<file path="src/rtl/instruction_fetch_if.sv">
// Decode-side handshake of the fetch front-end.
//
// Handshake: the fetch stage (master) raises instr_valid while it holds an
// instruction at the buffer head. instr and instr_pc stay stable while
// instr_valid is high and decode_ready is low. A transfer happens on a rising
// clock edge where instr_valid and decode_ready are both high. The one
// exception is a jump cycle: the fetch stage flushes at that edge, and the
// head it shows during that cycle is not consumed.
interface instruction_fetch_if #(
  parameter int ADDR_W  = 16,
  parameter int INSTR_W = 16
);
  logic [INSTR_W-1:0] instr;
  logic [ADDR_W-1:0]  instr_pc;
  logic               instr_valid;
  logic               decode_ready;

  modport master (
    output instr,
    output instr_pc,
    output instr_valid,
    input  decode_ready
  );

  modport slave (
    input  instr,
    input  instr_pc,
    input  instr_valid,
    output decode_ready
  );
endinterface

</file>
<file path="src/rtl/instruction_fetch.sv">
// Instruction fetch front-end. It issues reads to a 1-cycle synchronous ROM at
// pc_count and advances the PC through increment. Returned words are buffered
// together with their fetch address in a DEPTH-entry FIFO. A jump flushes
// both the buffered entries and the in-flight read.
module instruction_fetch #(
  parameter int ADDR_W  = 16,
  parameter int INSTR_W = 16,
  parameter int DEPTH   = 2
) (
  input  logic                clock,
  input  logic                reset,
  input  logic                fetch_en,
  input  logic [ADDR_W-1:0]   pc_count,
  output logic                increment,
  input  logic                jump_set,
  output logic [ADDR_W-1:0]   rom_addr,
  input  logic [INSTR_W-1:0]  rom_data,
  instruction_fetch_if.master dec
);

  localparam int PTR_W = (DEPTH > 1) ? $clog2(DEPTH) : 1;
  localparam int OCC_W = $clog2(DEPTH + 1);
  localparam logic [OCC_W:0]   DEPTH_C = (OCC_W + 1)'(DEPTH);
  localparam logic [PTR_W-1:0] LAST_C  = PTR_W'(DEPTH - 1);

  logic [INSTR_W-1:0] mem_instr_q [DEPTH];
  logic [INSTR_W-1:0] mem_instr_d [DEPTH];
  logic [ADDR_W-1:0]  mem_pc_q    [DEPTH];
  logic [ADDR_W-1:0]  mem_pc_d    [DEPTH];
  logic [PTR_W-1:0]   rd_ptr_q, rd_ptr_d;
  logic [PTR_W-1:0]   wr_ptr_q, wr_ptr_d;
  logic [OCC_W-1:0]   occ_q, occ_d;
  logic               infl_q, infl_d;
  logic [ADDR_W-1:0]  infl_pc_q, infl_pc_d;

  logic               valid;
  logic               pop_raw;
  logic               pop;
  logic               push;
  logic [OCC_W:0]     pending;

  function automatic logic [PTR_W-1:0] ptr_inc(input logic [PTR_W-1:0] p);
    if (p == LAST_C) return '0;
    else             return p + PTR_W'(1);
  endfunction

  assign rom_addr = pc_count;
  assign valid    = (occ_q != '0);
  assign pop_raw  = valid & dec.decode_ready;
  // A jump edge discards the head, so it is not counted as consumed.
  assign pop      = pop_raw & ~jump_set;
  assign push     = infl_q;

  // Entries already committed (buffered plus in flight) after this cycle's
  // pop. A new read is issued only if that still leaves a free slot.
  always_comb begin
    pending   = {1'b0, occ_q} + {{OCC_W{1'b0}}, infl_q} - {{OCC_W{1'b0}}, pop_raw};
    increment = reset & fetch_en & ~jump_set & (pending < DEPTH_C);
  end

  // Head of the buffer. It reads as zero whenever the buffer is empty.
  always_comb begin
    dec.instr_valid = valid;
    dec.instr       = valid ? mem_instr_q[rd_ptr_q] : '0;
    dec.instr_pc    = valid ? mem_pc_q[rd_ptr_q]    : '0;
  end

  // Next state: a jump flushes everything, otherwise push/pop and issue.
  always_comb begin
    mem_instr_d = mem_instr_q;
    mem_pc_d    = mem_pc_q;
    rd_ptr_d    = rd_ptr_q;
    wr_ptr_d    = wr_ptr_q;
    occ_d       = occ_q;
    infl_d      = infl_q;
    infl_pc_d   = infl_pc_q;
    if (jump_set) begin
      rd_ptr_d = '0;
      wr_ptr_d = '0;
      occ_d    = '0;
      infl_d   = 1'b0;
    end else begin
      infl_d = increment;
      if (increment) infl_pc_d = pc_count;
      if (push) begin
        mem_instr_d[wr_ptr_q] = rom_data;
        mem_pc_d[wr_ptr_q]    = infl_pc_q;
        wr_ptr_d              = ptr_inc(wr_ptr_q);
      end
      if (pop) rd_ptr_d = ptr_inc(rd_ptr_q);
      case ({push, pop})
        2'b10:   occ_d = occ_q + OCC_W'(1);
        2'b01:   occ_d = occ_q - OCC_W'(1);
        default: occ_d = occ_q;
      endcase
    end
  end

  // State registers with synchronous active-low reset.
  always_ff @(posedge clock) begin
    if (!reset) begin
      for (int i = 0; i < DEPTH; i++) begin
        mem_instr_q[i] <= '0;
        mem_pc_q[i]    <= '0;
      end
      rd_ptr_q  <= '0;
      wr_ptr_q  <= '0;
      occ_q     <= '0;
      infl_q    <= 1'b0;
      infl_pc_q <= '0;
    end else begin
      mem_instr_q <= mem_instr_d;
      mem_pc_q    <= mem_pc_d;
      rd_ptr_q    <= rd_ptr_d;
      wr_ptr_q    <= wr_ptr_d;
      occ_q       <= occ_d;
      infl_q      <= infl_d;
      infl_pc_q   <= infl_pc_d;
    end
  end

endmodule
</file>
<file path="src/flat_wrapper.sv">
// flat-port wrapper written by rule: the top's interface ports become plain ports
module instruction_fetch_flat 
#(
  parameter int ADDR_W  = 16,
  parameter int INSTR_W = 16,
  parameter int DEPTH   = 2
)
  (clock, reset, fetch_en, pc_count, increment, jump_set, rom_addr, rom_data, dec_instr, dec_instr_pc, dec_instr_valid, dec_decode_ready);
  instruction_fetch_if #(.ADDR_W(ADDR_W), .INSTR_W(INSTR_W)) dec_i ();
  input  logic clock;
  input  logic reset;
  input  logic fetch_en;
  input  logic [ADDR_W-1:0] pc_count;
  output logic increment;
  input  logic jump_set;
  output logic [ADDR_W-1:0] rom_addr;
  input  logic [INSTR_W-1:0] rom_data;
  output wire logic [$bits(dec_i.instr)-1:0] dec_instr;
  output wire logic [$bits(dec_i.instr_pc)-1:0] dec_instr_pc;
  output wire logic [$bits(dec_i.instr_valid)-1:0] dec_instr_valid;
  input wire logic [$bits(dec_i.decode_ready)-1:0] dec_decode_ready;
  assign dec_instr = dec_i.instr;
  assign dec_instr_pc = dec_i.instr_pc;
  assign dec_instr_valid = dec_i.instr_valid;
  assign dec_i.decode_ready = dec_decode_ready;
  instruction_fetch #(.ADDR_W(ADDR_W), .INSTR_W(INSTR_W), .DEPTH(DEPTH)) u_core (.clock(clock), .reset(reset), .fetch_en(fetch_en), .pc_count(pc_count), .increment(increment), .jump_set(jump_set), .rom_addr(rom_addr), .rom_data(rom_data), .dec(dec_i));
endmodule
</file>
<file path="config.mk">
export PLATFORM = ihp-sg13g2
export DESIGN_NAME = instruction_fetch_flat
export DESIGN_NICKNAME = d
export VERILOG_FILES = /design/src/rtl/instruction_fetch_if.sv /design/src/rtl/instruction_fetch.sv /design/src/flat_wrapper.sv
export SDC_FILE = /design/constraint.sdc
export NUM_CORES = 1
export LEC_CHECK = 0
export BUFFER_PORTS_ARGS = -buffer_cell sg13g2_buf_2
export CORE_MARGIN = 20
export CORE_UTILIZATION = 30
export CTS_CLUSTER_SIZE = 7
export DETAILED_ROUTE_END_ITERATION = 8
export PLACE_DENSITY = 0.55
export SETUP_SLACK_MARGIN = 0.2
export SYNTH_ARGS = -nofsm -noshare
export SYNTH_HDL_FRONTEND = slang
export SYNTH_SLANG_ARGS = --single-unit
</file>
<file path="constraint.sdc">
create_clock -name clock -period 1.7 [get_ports clock]
set_clock_uncertainty 0.2 [all_clocks]
set_input_delay 0.17 -clock clock [delete_from_list [all_inputs] [get_ports clock]]
set_output_delay 0.17 -clock clock [all_outputs]
set_load 0.05 [all_outputs]
</file>
==> results of run 1 <==
==> flip-flops by register name, indices dropped and copies added (netlist names) <==
| signal | count |
|---|---|
| u_core.mem_instr_q | 32 |
| u_core.infl_pc_q | 16 |
| u_core.infl_q | 1 |
| u_core.mem_pc_q | 32 |
| u_core.occ_q | 2 |
| u_core.wr_ptr_q | 1 |
| u_core.rd_ptr_q | 1 |
==> power groups by stage <==
stage | clock (uW) | sequential [uW] | combinational, uW
floorplan | 0 | 2780 | 148
global placement | 0 | 2790 | 208
detailed placement | 0 | 2790 | 209
CTS | 2130 | 2760 | 266
global route | 2220 | 2770 | 293
finish | 2080 | 2760 | 269
==> cells by family after synthesis <==
group                  share of synthesized area
AO/OA/AOI/OAI                             0.0404
XOR/XNOR                                 0.00554
buffers and inverters                     0.0600
flip-flops                                 0.529
multiplexers                               0.185
other                                   0.000923
AND/OR/NAND/NOR                            0.179
==> cell usage in the layout, fill, tap and decap left out, types with 2 or more instances in the layout <==
cell            n
dfrbpq_1       83
dfrbpq_2        2
buf_1          30
xnor2_1         2
buf_8          28
buf_4          11
nand3_1         2
a21oi_2        20
a21oi_1        14
nand2_1        33
tiehi          85
mux2_1         80
dlygate4sd3_1  38
buf_2          72
nor2b_2         3
buf_16         16
nor2_1          3
and2_1         80
nand2b_1       34
inv_1          14
==> cells in the mapped netlist, drive strengths merged <==
master | n | area [um^2]
dfrbpq | 85 | 4160
and2 | 80 | 726
mux2 | 80 | 1450
buf | 45 | 445
a21oi | 34 | 308
nand2b | 34 | 308
nand2 | 33 | 240
inv | 4 | 27.2
nor2 | 4 | 32.7
nor2b | 3 | 38.1
nand3 | 2 | 18.1
xnor2 | 2 | 29.0
nand3b | 1 | 12.7
nand4 | 1 | 10.9
nor3 | 1 | 16.3
o21ai | 1 | 9.07
or2 | 1 | 9.07
tiehi | 1 | 7.26
xor2 | 1 | 14.5
==> worst max-delay path, cell delays in order <==
cell and delay, ns:
dlygate4sd3_1 0.37, buf_2 0.10, nor2b_2 0.06, nand4_1 0.11, buf_4 0.11, inv_1 0.03, buf_4 0.12
==> final cells by class <==
type,instances,share of cell area
multi-input combinational,278,0.296
sequential,85,0.371
tie,85,0.0549
inverter,4,0.00242
timing repair buffer,178,0.204
clock inverter,11,0.00533
clock buffer,17,0.0667
==> layer usage <==
| layer | GRT usage | routed length (um) | up-vias |
|---|---|---|---|
| Metal2 | 0.124 | 8150 | 1416 |
| Metal3 | 0.0889 | 7120 | 4 |
| Metal5 | 0 | 0 | - |
| Metal4 | 0 | 24 | 0 |
| Metal1 | - | - | 1804 |
==> stage by stage <==
| step | instances | hold WS [ns] | utilization |
|---|---|---|---|
| after global placement | 584 | 0.146 | 0.357 |
| after global routing | 658 | 0.0218 | 0.438 |
| after floorplan | 497 | 0.0859 | - |
| after detailed placement | 584 | 0.148 | 0.357 |
| after CTS | 655 | 0.000158 | 0.425 |
| final | 658 | 0.0213 | 0.438 |
==> path summary, 6_finish.rpt <==
check / cells after the start / slack, ns / end
max: 7 / 0.26 / increment
min: 5 / 0.02 / u_core.occ_q[0]
max reg2reg: 6 / 0.31 / u_core.mem_pc_q[21]
min reg2reg: 2 / 0.16 / u_core.wr_ptr_q
==> what timing repair did <==
item / in CTS / in global routing
hold buffers: 38 / 0
hold endpoints to repair: 53 / 0
setup endpoints to repair: 32 / 54
setup buffers: 5 / 3
resized for setup: 44 / 49
pin swaps: 2 / 2
==> results.ini, run 1 <==
[routing]
firstDrtPassIters = 4
drc = 0
drt-initial-drc-count = 90
drtAntennaViolNets = 0
dr_total_vias = 3224
drt_wl_total_mm = 15.3
routedWlPerCell_um = 23.2
post_drt_via_cell_ratio = 4.90

[setup_path]
path_class = input pin to output port
worstPathRequired_ns = 1.33
cp-start-kind = input pin
rr_startpoint = u_core.infl_q
path_max_fanout = 4
critPathLaunch = jump_set
worstPathArrival_ns = 1.07
endpoint_kind = output port

[global_route]
grt_pass1_vias = 3685
overflow = 0
grt_pass1_wl_mm = 24.4
antenna_found_initial = 0
grt.total_usage = 0.0522
grt_start_max_net_pins = 17

[timing]
tightest_slew_ns = 0.256
drv_fanout = 1
tns_ns = 0
relSlewSlack = 0.898
fin_crit_sh = 0.849
min_period_ns = 1.44
rsz0062_at_grt = yes
max_freq_mhz = 693
setup_viol = 0
maxSlewViolCount = 0
fin_ws_ns = 0.257
hold_violations = 0

[power_and_ir_drop]
peakVddDrop_mv = 7.57
power_frac_seq = 0.541
power_uw = 5110
switching_share = 0.156
p_sw_uw = 800
p_leak_uw = 0.986
combPwrFrac = 0.053
clkPwrFrac = 0.407
powerDensity_nw_per_um2 = 455
p_int_uw = 4310

[layout]
stdcell_area_um2 = 11200
diodes = 0
seq_area_um2 = 4170
nNetsFinal = 686
drive_gt1_frac = 0.236
fillers = 1546
area_delta_synth_final_pct = 42.9
multi_input_area_um2 = 3330

[clock_network]
clockBufferDepth = 2
clk-insertion-delay-late_ns = 0.29
ctsHtreeMaxLevel = 4
cts_buffers = 17
clk_pin_slew_ns = 0.03
cts.sinks = 85
clock-root-buffer = buf_8
cts_tree = built

[synth]
syn_avg_cell_area_um2 = 19.0
yosysUniqueCellTypes = 25
synth_area_um2 = 7870
ys_ff_latch = 85
netlist_instances = 413
synth-seq-area-share = 0.529
yosysWarnings = 1

[floorplan]
dieArea_um2 = 40800
io_pins = 87
row_count = 42
fp.coreArea_um2 = 25700
die_height_um = 202
initial_core_util = 0.306
tap_cells = 0
dieWidth_um = 202

[place]
pre_cts_ws_ns = 0.225
place_congestion = 0.537
place_area_um2 = 9180
dp_hpwl_mm = 11.4
numPortBuffers = 86

[min_path]
min_from = dec_decode_ready
hp-class = input pin to register

[run]
max-cap-violations = 0

[outcome]
violations = max-fanout violations
outcome = complete, but fails checks

Note: power is estimated with default switching activity, not from simulation.
==> run 2, diff against run 1 <==
- ABC_AREA: not set -> 1
- PLACE_DENSITY: 0.55 -> 0.56
- clock period: 1.7 -> 1.25 ns (I/O delays scaled with it)
==> results.ini, run 2 <==
[place]
numPortBuffers = 86  ; unchanged
place_area_um2 = 9510  ; +3.6%
pre_cts_ws_ns = -0.00125  ; -0.226 ns
place_congestion = 0.532  ; -1.0%
dp_hpwl_mm = 12.5  ; +9.4%

[timing]
holdWs_ns = -0.0197  ; -0.0411 ns
maxSlewViolCount = 0  ; unchanged
tns_ns = -2.76  ; -2.76 ns
hold_violations = 2  ; +2
relSlewSlack = 0.925  ; +0.0273
drv_fanout = 1  ; unchanged
min_period_ns = 1.35
max_freq_mhz = 739
tightest_slew_ns = 0.188  ; -0.0684 ns
fin_crit_sh = 1.08
fin_ws_ns = -0.104  ; -0.361 ns
rsz0062_at_grt = yes
setup_viol = 47  ; +47

[synth]
synth-seq-area-share = 0.541  ; +0.0113
ys.flop_type = dfrbpq_1
post-synth-top-count-cell = a21oi_1
synth_area_um2 = 7700  ; -2.1%
yosysUniqueCellTypes = 18  ; -28%
yosysWarnings = 1  ; unchanged
synth_top_area_cell = dfrbpq_1
netlist.area_leader.share = 0.541  ; +0.0113
ys_ff_latch = 85  ; unchanged
netlist_instances = 515  ; +25%
syn_avg_cell_area_um2 = 15.0  ; -21%
synth_area_leaders = dfrbpq_1 (54%), a21oi_1 (12%), o21ai_1 (12%)
yosys-top-cells-count = a21oi_1 (100), o21ai_1 (99), inv_1 (92)

[layout]
final_common_cell = o21ai_1
drive_gt1_frac = 0.291  ; +0.0557
diodes = 0  ; unchanged
fillers = 1398  ; -9.6%
stdcell_area_um2 = 12500  ; +12%
mostFrequentLayoutCells = o21ai_1 (99), inv_1 (98), tiehi (85)
area_delta_synth_final_pct = 62.8
post-route-util = 0.506  ; +0.0686
nNetsFinal = 821  ; +20%
top_regs = u_core.mem_instr_q (32), u_core.mem_pc_q (32), u_core.infl_pc_q (16)

[setup_path]
cp_common_cell = buf_1
crit_path_cell_trace = buf_2 -> nor2_2 -> buf_1 -> buf_1 -> buf_1 -> buf_1 -> buf_1 -> buf_1 -> buf_2 -> nor2_2 -> or2_1 -> a21oi_2
worstPathArrival_ns = 1.33  ; +0.26 ns
path_max_fanout = 3  ; -1
cpPeakStageDelay_ns = 0.19  ; -0.18 ns
path_class = register to register
cp-start-kind = register
endpoint_kind = register
worstPathRequired_ns = 1.23  ; -0.10 ns
cp_top_family = buffers and inverters
worst_path_max_delay_cell = dfrbpq_2
r2r_setup_slack_ns = -0.10  ; -0.41 ns
path_buf_inv = 8  ; +3

[routing]
dr_total_vias = 3932  ; +22%
post_drt_via_cell_ratio = 4.96  ; +1.2%
drt_wl_total_mm = 17.1  ; +12%
wl_metal2_mm = 9.75  ; +20%
drt-initial-drc-count = 185  ; +110%
routedWlPerCell_um = 21.5  ; -7.3%
firstDrtPassIters = 4  ; unchanged
route.metal4.wl_um = 87  ; +260%
drc = 0  ; unchanged
drtAntennaViolNets = 0  ; unchanged
routed-wl-metal3_mm = 7.24  ; +1.7%

[clock_network]
clock-root-buffer = buf_8
clk_pin_slew_ns = 0.03  ; about the same
cts_tree = built
ctsHtreeMaxLevel = 4  ; unchanged
cts.sinks = 85  ; unchanged
clk-insertion-delay-late_ns = 0.30  ; about the same
cts_buffers = 17  ; unchanged
hold_buffers = 36  ; -5.3%
clockBufferDepth = 2  ; unchanged

[floorplan]
row_count = 41  ; -2.4%
fp.coreArea_um2 = 24800  ; -3.5%
die_height_um = 200  ; -0.85%
dieArea_um2 = 40100  ; -1.7%
tap_cells = 0  ; unchanged
initial_core_util = 0.311  ; +0.00458
io_pins = 87  ; unchanged
dieWidth_um = 200  ; -0.85%

[outcome]
outcome = complete, but fails checks
violations = negative hold slack, max-fanout violations, negative setup slack

[global_route]
grt_pass1_wl_mm = 26.5  ; +8.8%
antenna_found_initial = 0  ; unchanged
grt_pass1_vias = 4172  ; +13%
overflow = 0  ; unchanged
grt.total_usage = 0.0583  ; +0.00610
grt_start_max_net_pins = 17  ; unchanged

[power_and_ir_drop]
power_uw = 7140  ; +40%
peakVddDrop_mv = 12.2  ; +61%
p_leak_uw = 0.886  ; -10%
powerDensity_nw_per_um2 = 570  ; +25%

[min_path]
hp-class = input pin to register

[run]
max-cap-violations = 0  ; unchanged

## run 2: cell types whose count changed after synthesis, moves of 6 or more
cell / previous run / this run
nand2b_2: 0 / 8
a21oi_1: 34 / 100
o21ai_1: 1 / 99
nor2b_1: 0 / 16
nand2_1: 33 / 25
nand3_1: 2 / 19
inv_1: 3 / 92
mux2_1: 80 / 0
buf_1: 35 / 41
nand2b_1: 34 / 8
and2_1: 80 / 0
## run 2: final timing paths
kind                           from                endpoint  cells after the start
max                 u_core.occ_q[0]         u_core.occ_q[0]                     12
min reg2reg  u_core.mem_instr_q[25]  u_core.mem_instr_q[25]                      2
min                        jump_set  u_core.mem_instr_q[25]                      5
max reg2reg         u_core.occ_q[0]         u_core.occ_q[0]                     12
## run 2: per-layer routing
metal   track usage  vias up  share of wire
Metal5            0        -              0
Metal4            0        0         0.0051
Metal1            -     2179              -
Metal3       0.0904       26           0.42
Metal2        0.149     1727           0.57
## run 2: cell families (layout without fill, tap and decap cells)
kind of cell / count (synthesis) / after routing / synth area share
buf+inv: 145 / 339 / 0.123
other cells: 1 / 85 / 0.000942
simple gates: 85 / 85 / 0.101
compound gates: 199 / 199 / 0.234
flops: 85 / 85 / 0.541
## run 2: worst min-delay path: stages
cell and delay (ns):
buf_2 0.07, nor2_2 0.04, nand2_2 0.06, buf_8 0.09, a21oi_1 0.06
## run 2: power breakdown
| part | internal, uW | switching [uW] |
|---|---|---|
| Combinational | 261 | 254 |
| Sequential | 3770 | 26.1 |
| Clock | 1940 | 896 |
## run 2: area by class of cell
type	instances	area, um^2	area share
repair buffers	219	3630	0.289
tie cells	85	617	0.0492
clock inverters	11	59.9	0.00477
inverters	92	524	0.0418
flip-flops and latches	85	4170	0.333
multi-input cells	284	2790	0.223
clock buffers	17	749	0.0597
## run 2: stage by stage
| stage | hold WS, ns | std cells |
|---|---|---|
| after floorplan | 0.0590 | 599 |
| after global placement | 0.0766 | 698 |
| after detailed placement | 0.0795 | 698 |
| after CTS | -0.0311 | 786 |
| after global routing | -0.00166 | 793 |
| final | -0.0197 | 793 |
## run 2: what timing repair did
item                                    in CTS  in global routing
hold endpoints to repair                    55                  1
gates cloned                                 0                  0
endpoints found under the setup margin     116                119
setup buffers                               24                  7
pin swaps                                   17                  6
gates resized for setup                    166                 24
==> run 3, diff against run 2 <==
- SKIP_CTS_REPAIR_TIMING: not set -> 1
==> results.ini, run 3 (same netlist as run 2, synthesis figures left out) <==
[setup_path]
endpoint_kind = output port
path_max_fanout = 4  ; +1
cp_top_family = buffers and inverters
worstPathRequired_ns = 0.93  ; -0.30 ns
rr_startpoint = u_core.occ_q[0]
worst-r2r-cell-count = 10  ; -2
worstPathArrival_ns = 1.03  ; -0.30 ns
path_class = register to output port
worst_path_max_delay_cell = dfrbpq_2
r2r_setup_slack_ns = 0.01  ; +0.11 ns
cp_common_cell = nand2_2
cpPeakStageDelay_ns = 0.19  ; about the same
r2r_end = u_core.infl_pc_q[10]
cp-start-kind = register
crit_path_cell_trace = buf_1 -> nor2_2 -> nand2_2 -> nand2_2 -> nand2_2 -> buf_8 -> inv_8 -> buf_16
path_buf_inv = 4  ; -4

[timing]
setup_viol = 34  ; -28%
tns_ns = -2.08  ; +0.677 ns
min_period_ns = 1.36  ; +0.00245 ns
tightest_slew_ns = 0.191  ; +0.00296 ns
drv_fanout = 1  ; unchanged
fin_ws_ns = -0.106  ; -0.00245 ns
fin_crit_sh = 1.08  ; +0.00196
max_freq_mhz = 737  ; -0.18%
relSlewSlack = 0.924  ; -0.00118
rsz0062_at_grt = yes
maxSlewViolCount = 0  ; unchanged
hold_violations = 0  ; -2

[floorplan]
tap_cells = 0  ; unchanged
dieArea_um2 = 40100  ; unchanged
io_pins = 87  ; unchanged
fp.coreArea_um2 = 24800  ; unchanged
row_count = 41  ; unchanged
die_height_um = 200  ; unchanged
initial_core_util = 0.311  ; unchanged
dieWidth_um = 200  ; unchanged

[clock_network]
clk_pin_slew_ns = 0.03  ; about the same
clock-root-buffer = buf_8
ctsHtreeMaxLevel = 4  ; unchanged
cts_buffers = 17  ; unchanged
clk-insertion-delay-late_ns = 0.30  ; about the same
cts.sinks = 85  ; unchanged
clockBufferDepth = 2  ; unchanged
cts_tree = built

[power_and_ir_drop]
powerDensity_nw_per_um2 = 561  ; -1.6%
peakVddDrop_mv = 14.3  ; +17%
p_sw_uw = 1170  ; -0.32%
p_int_uw = 5970  ; about the same
power_uw = 7140  ; about the same
switching_share = 0.164  ; -0.000430
p_leak_uw = 0.883  ; -0.35%
combPwrFrac = 0.072  ; about the same
power_frac_seq = 0.531  ; about the same
clkPwrFrac = 0.397  ; about the same

[place]
place_congestion = 0.532  ; unchanged
dp_hpwl_mm = 12.5  ; unchanged
numPortBuffers = 86  ; unchanged

[global_route]
grt_start_max_net_pins = 17  ; unchanged
grt.total_usage = 0.0541  ; -0.00422
overflow = 0  ; unchanged
grt_pass1_vias = 3957  ; -5.2%
grt_pass1_wl_mm = 24.6  ; -7.3%
antenna_found_initial = 0  ; unchanged

[routing]
routedWlPerCell_um = 21.8  ; +1.4%
drt_wl_total_mm = 17.1  ; +0.33%
drt-initial-drc-count = 176  ; -4.9%
dr_total_vias = 3887  ; -1.1%
post_drt_via_cell_ratio = 4.95  ; -0.14%
drtAntennaViolNets = 0  ; unchanged
firstDrtPassIters = 4  ; unchanged
drc = 0  ; unchanged

[min_path]
holdPathEnd = u_core.mem_instr_q[25]
worstHoldPathCells = 5  ; unchanged
hp-class = input pin to register
min_from = jump_set

[layout]
drive_gt1_frac = 0.288  ; -0.00340
top_regs = u_core.mem_instr_q (32), u_core.mem_pc_q (32), u_core.infl_pc_q (16)
final_common_cell = inv_1
nNetsFinal = 813  ; -0.97%
area_delta_synth_final_pct = 65.4
diodes = 0  ; unchanged
mostFrequentLayoutCells = inv_1 (100), o21ai_1 (99), tiehi (85)

[outcome]
outcome = complete, but fails checks
violations = max-fanout violations, negative setup slack

[run]
max-cap-violations = 0  ; unchanged

==> run 3: area by class of cell <==
type	instances	area (um^2)
Clock buffer	17	749
Clock inverter	11	59.9
Fill cell	1373	12000
Inverter	92	524
Multi-Input combinational cell	284	2810
Sequential cell	85	4170
Tie cell	85	617
Timing Repair Buffer	211	3800
==> run 3: per-stage QoR <==
step	util	std cells	instance area (um^2)	hold WS, ns	setup WS (ns)
after global placement	0.384	698	9510	0.0766	-0.00558
after detailed placement	0.384	698	9510	0.0795	-0.00125
after global routing	0.514	785	12700	0.0239	-0.191
after floorplan	-	599	8540	0.0590	0.202
after CTS	0.417	726	10300	-0.181	-0.232
final	0.514	785	12700	0.00272	-0.106
==> run 3: worst max path at each step <==
stage	startpoint	endpoint	slack (ns)	depth (start not counted)
CTS	u_core.occ_q[0]	dec_instr_pc[10]	-0.23	6
detailed placement	u_core.infl_q	u_core.mem_instr_q[28]	-0.001	7
global route	u_core.occ_q[0]	increment	-0.19	8
global placement	u_core.infl_q	u_core.mem_instr_q[13]	-0.006	7
floorplan	u_core.infl_q	u_core.infl_pc_q[10]	0.20	7
finish	u_core.occ_q[0]	increment	-0.11	8
==> run 3: power groups by stage <==
stage                     clock (uW)  sequential [uW]  combinational (uW)
after floorplan                    0             3820                 246
after global placement             0             3820                 355
after global routing            3010             3790                 558
after detailed placement           0             3820                 358
final                           2830             3790                 514
after CTS                       2900             3790                 360
==> run 3: worst min-delay path, stage by stage <==
cell	delay, ns
buf_2	0.07
nor2_2	0.05
nand2_2	0.05
buf_8	0.11
a21oi_1	0.06
==> run 3: per-layer routing <==
metal	global-route usage	up-vias	routed length, um
Metal3	0.0883	37	7150
Metal1	-	2162	-
Metal5	0	-	24
Metal4	0	4	190
Metal2	0.133	1684	9770
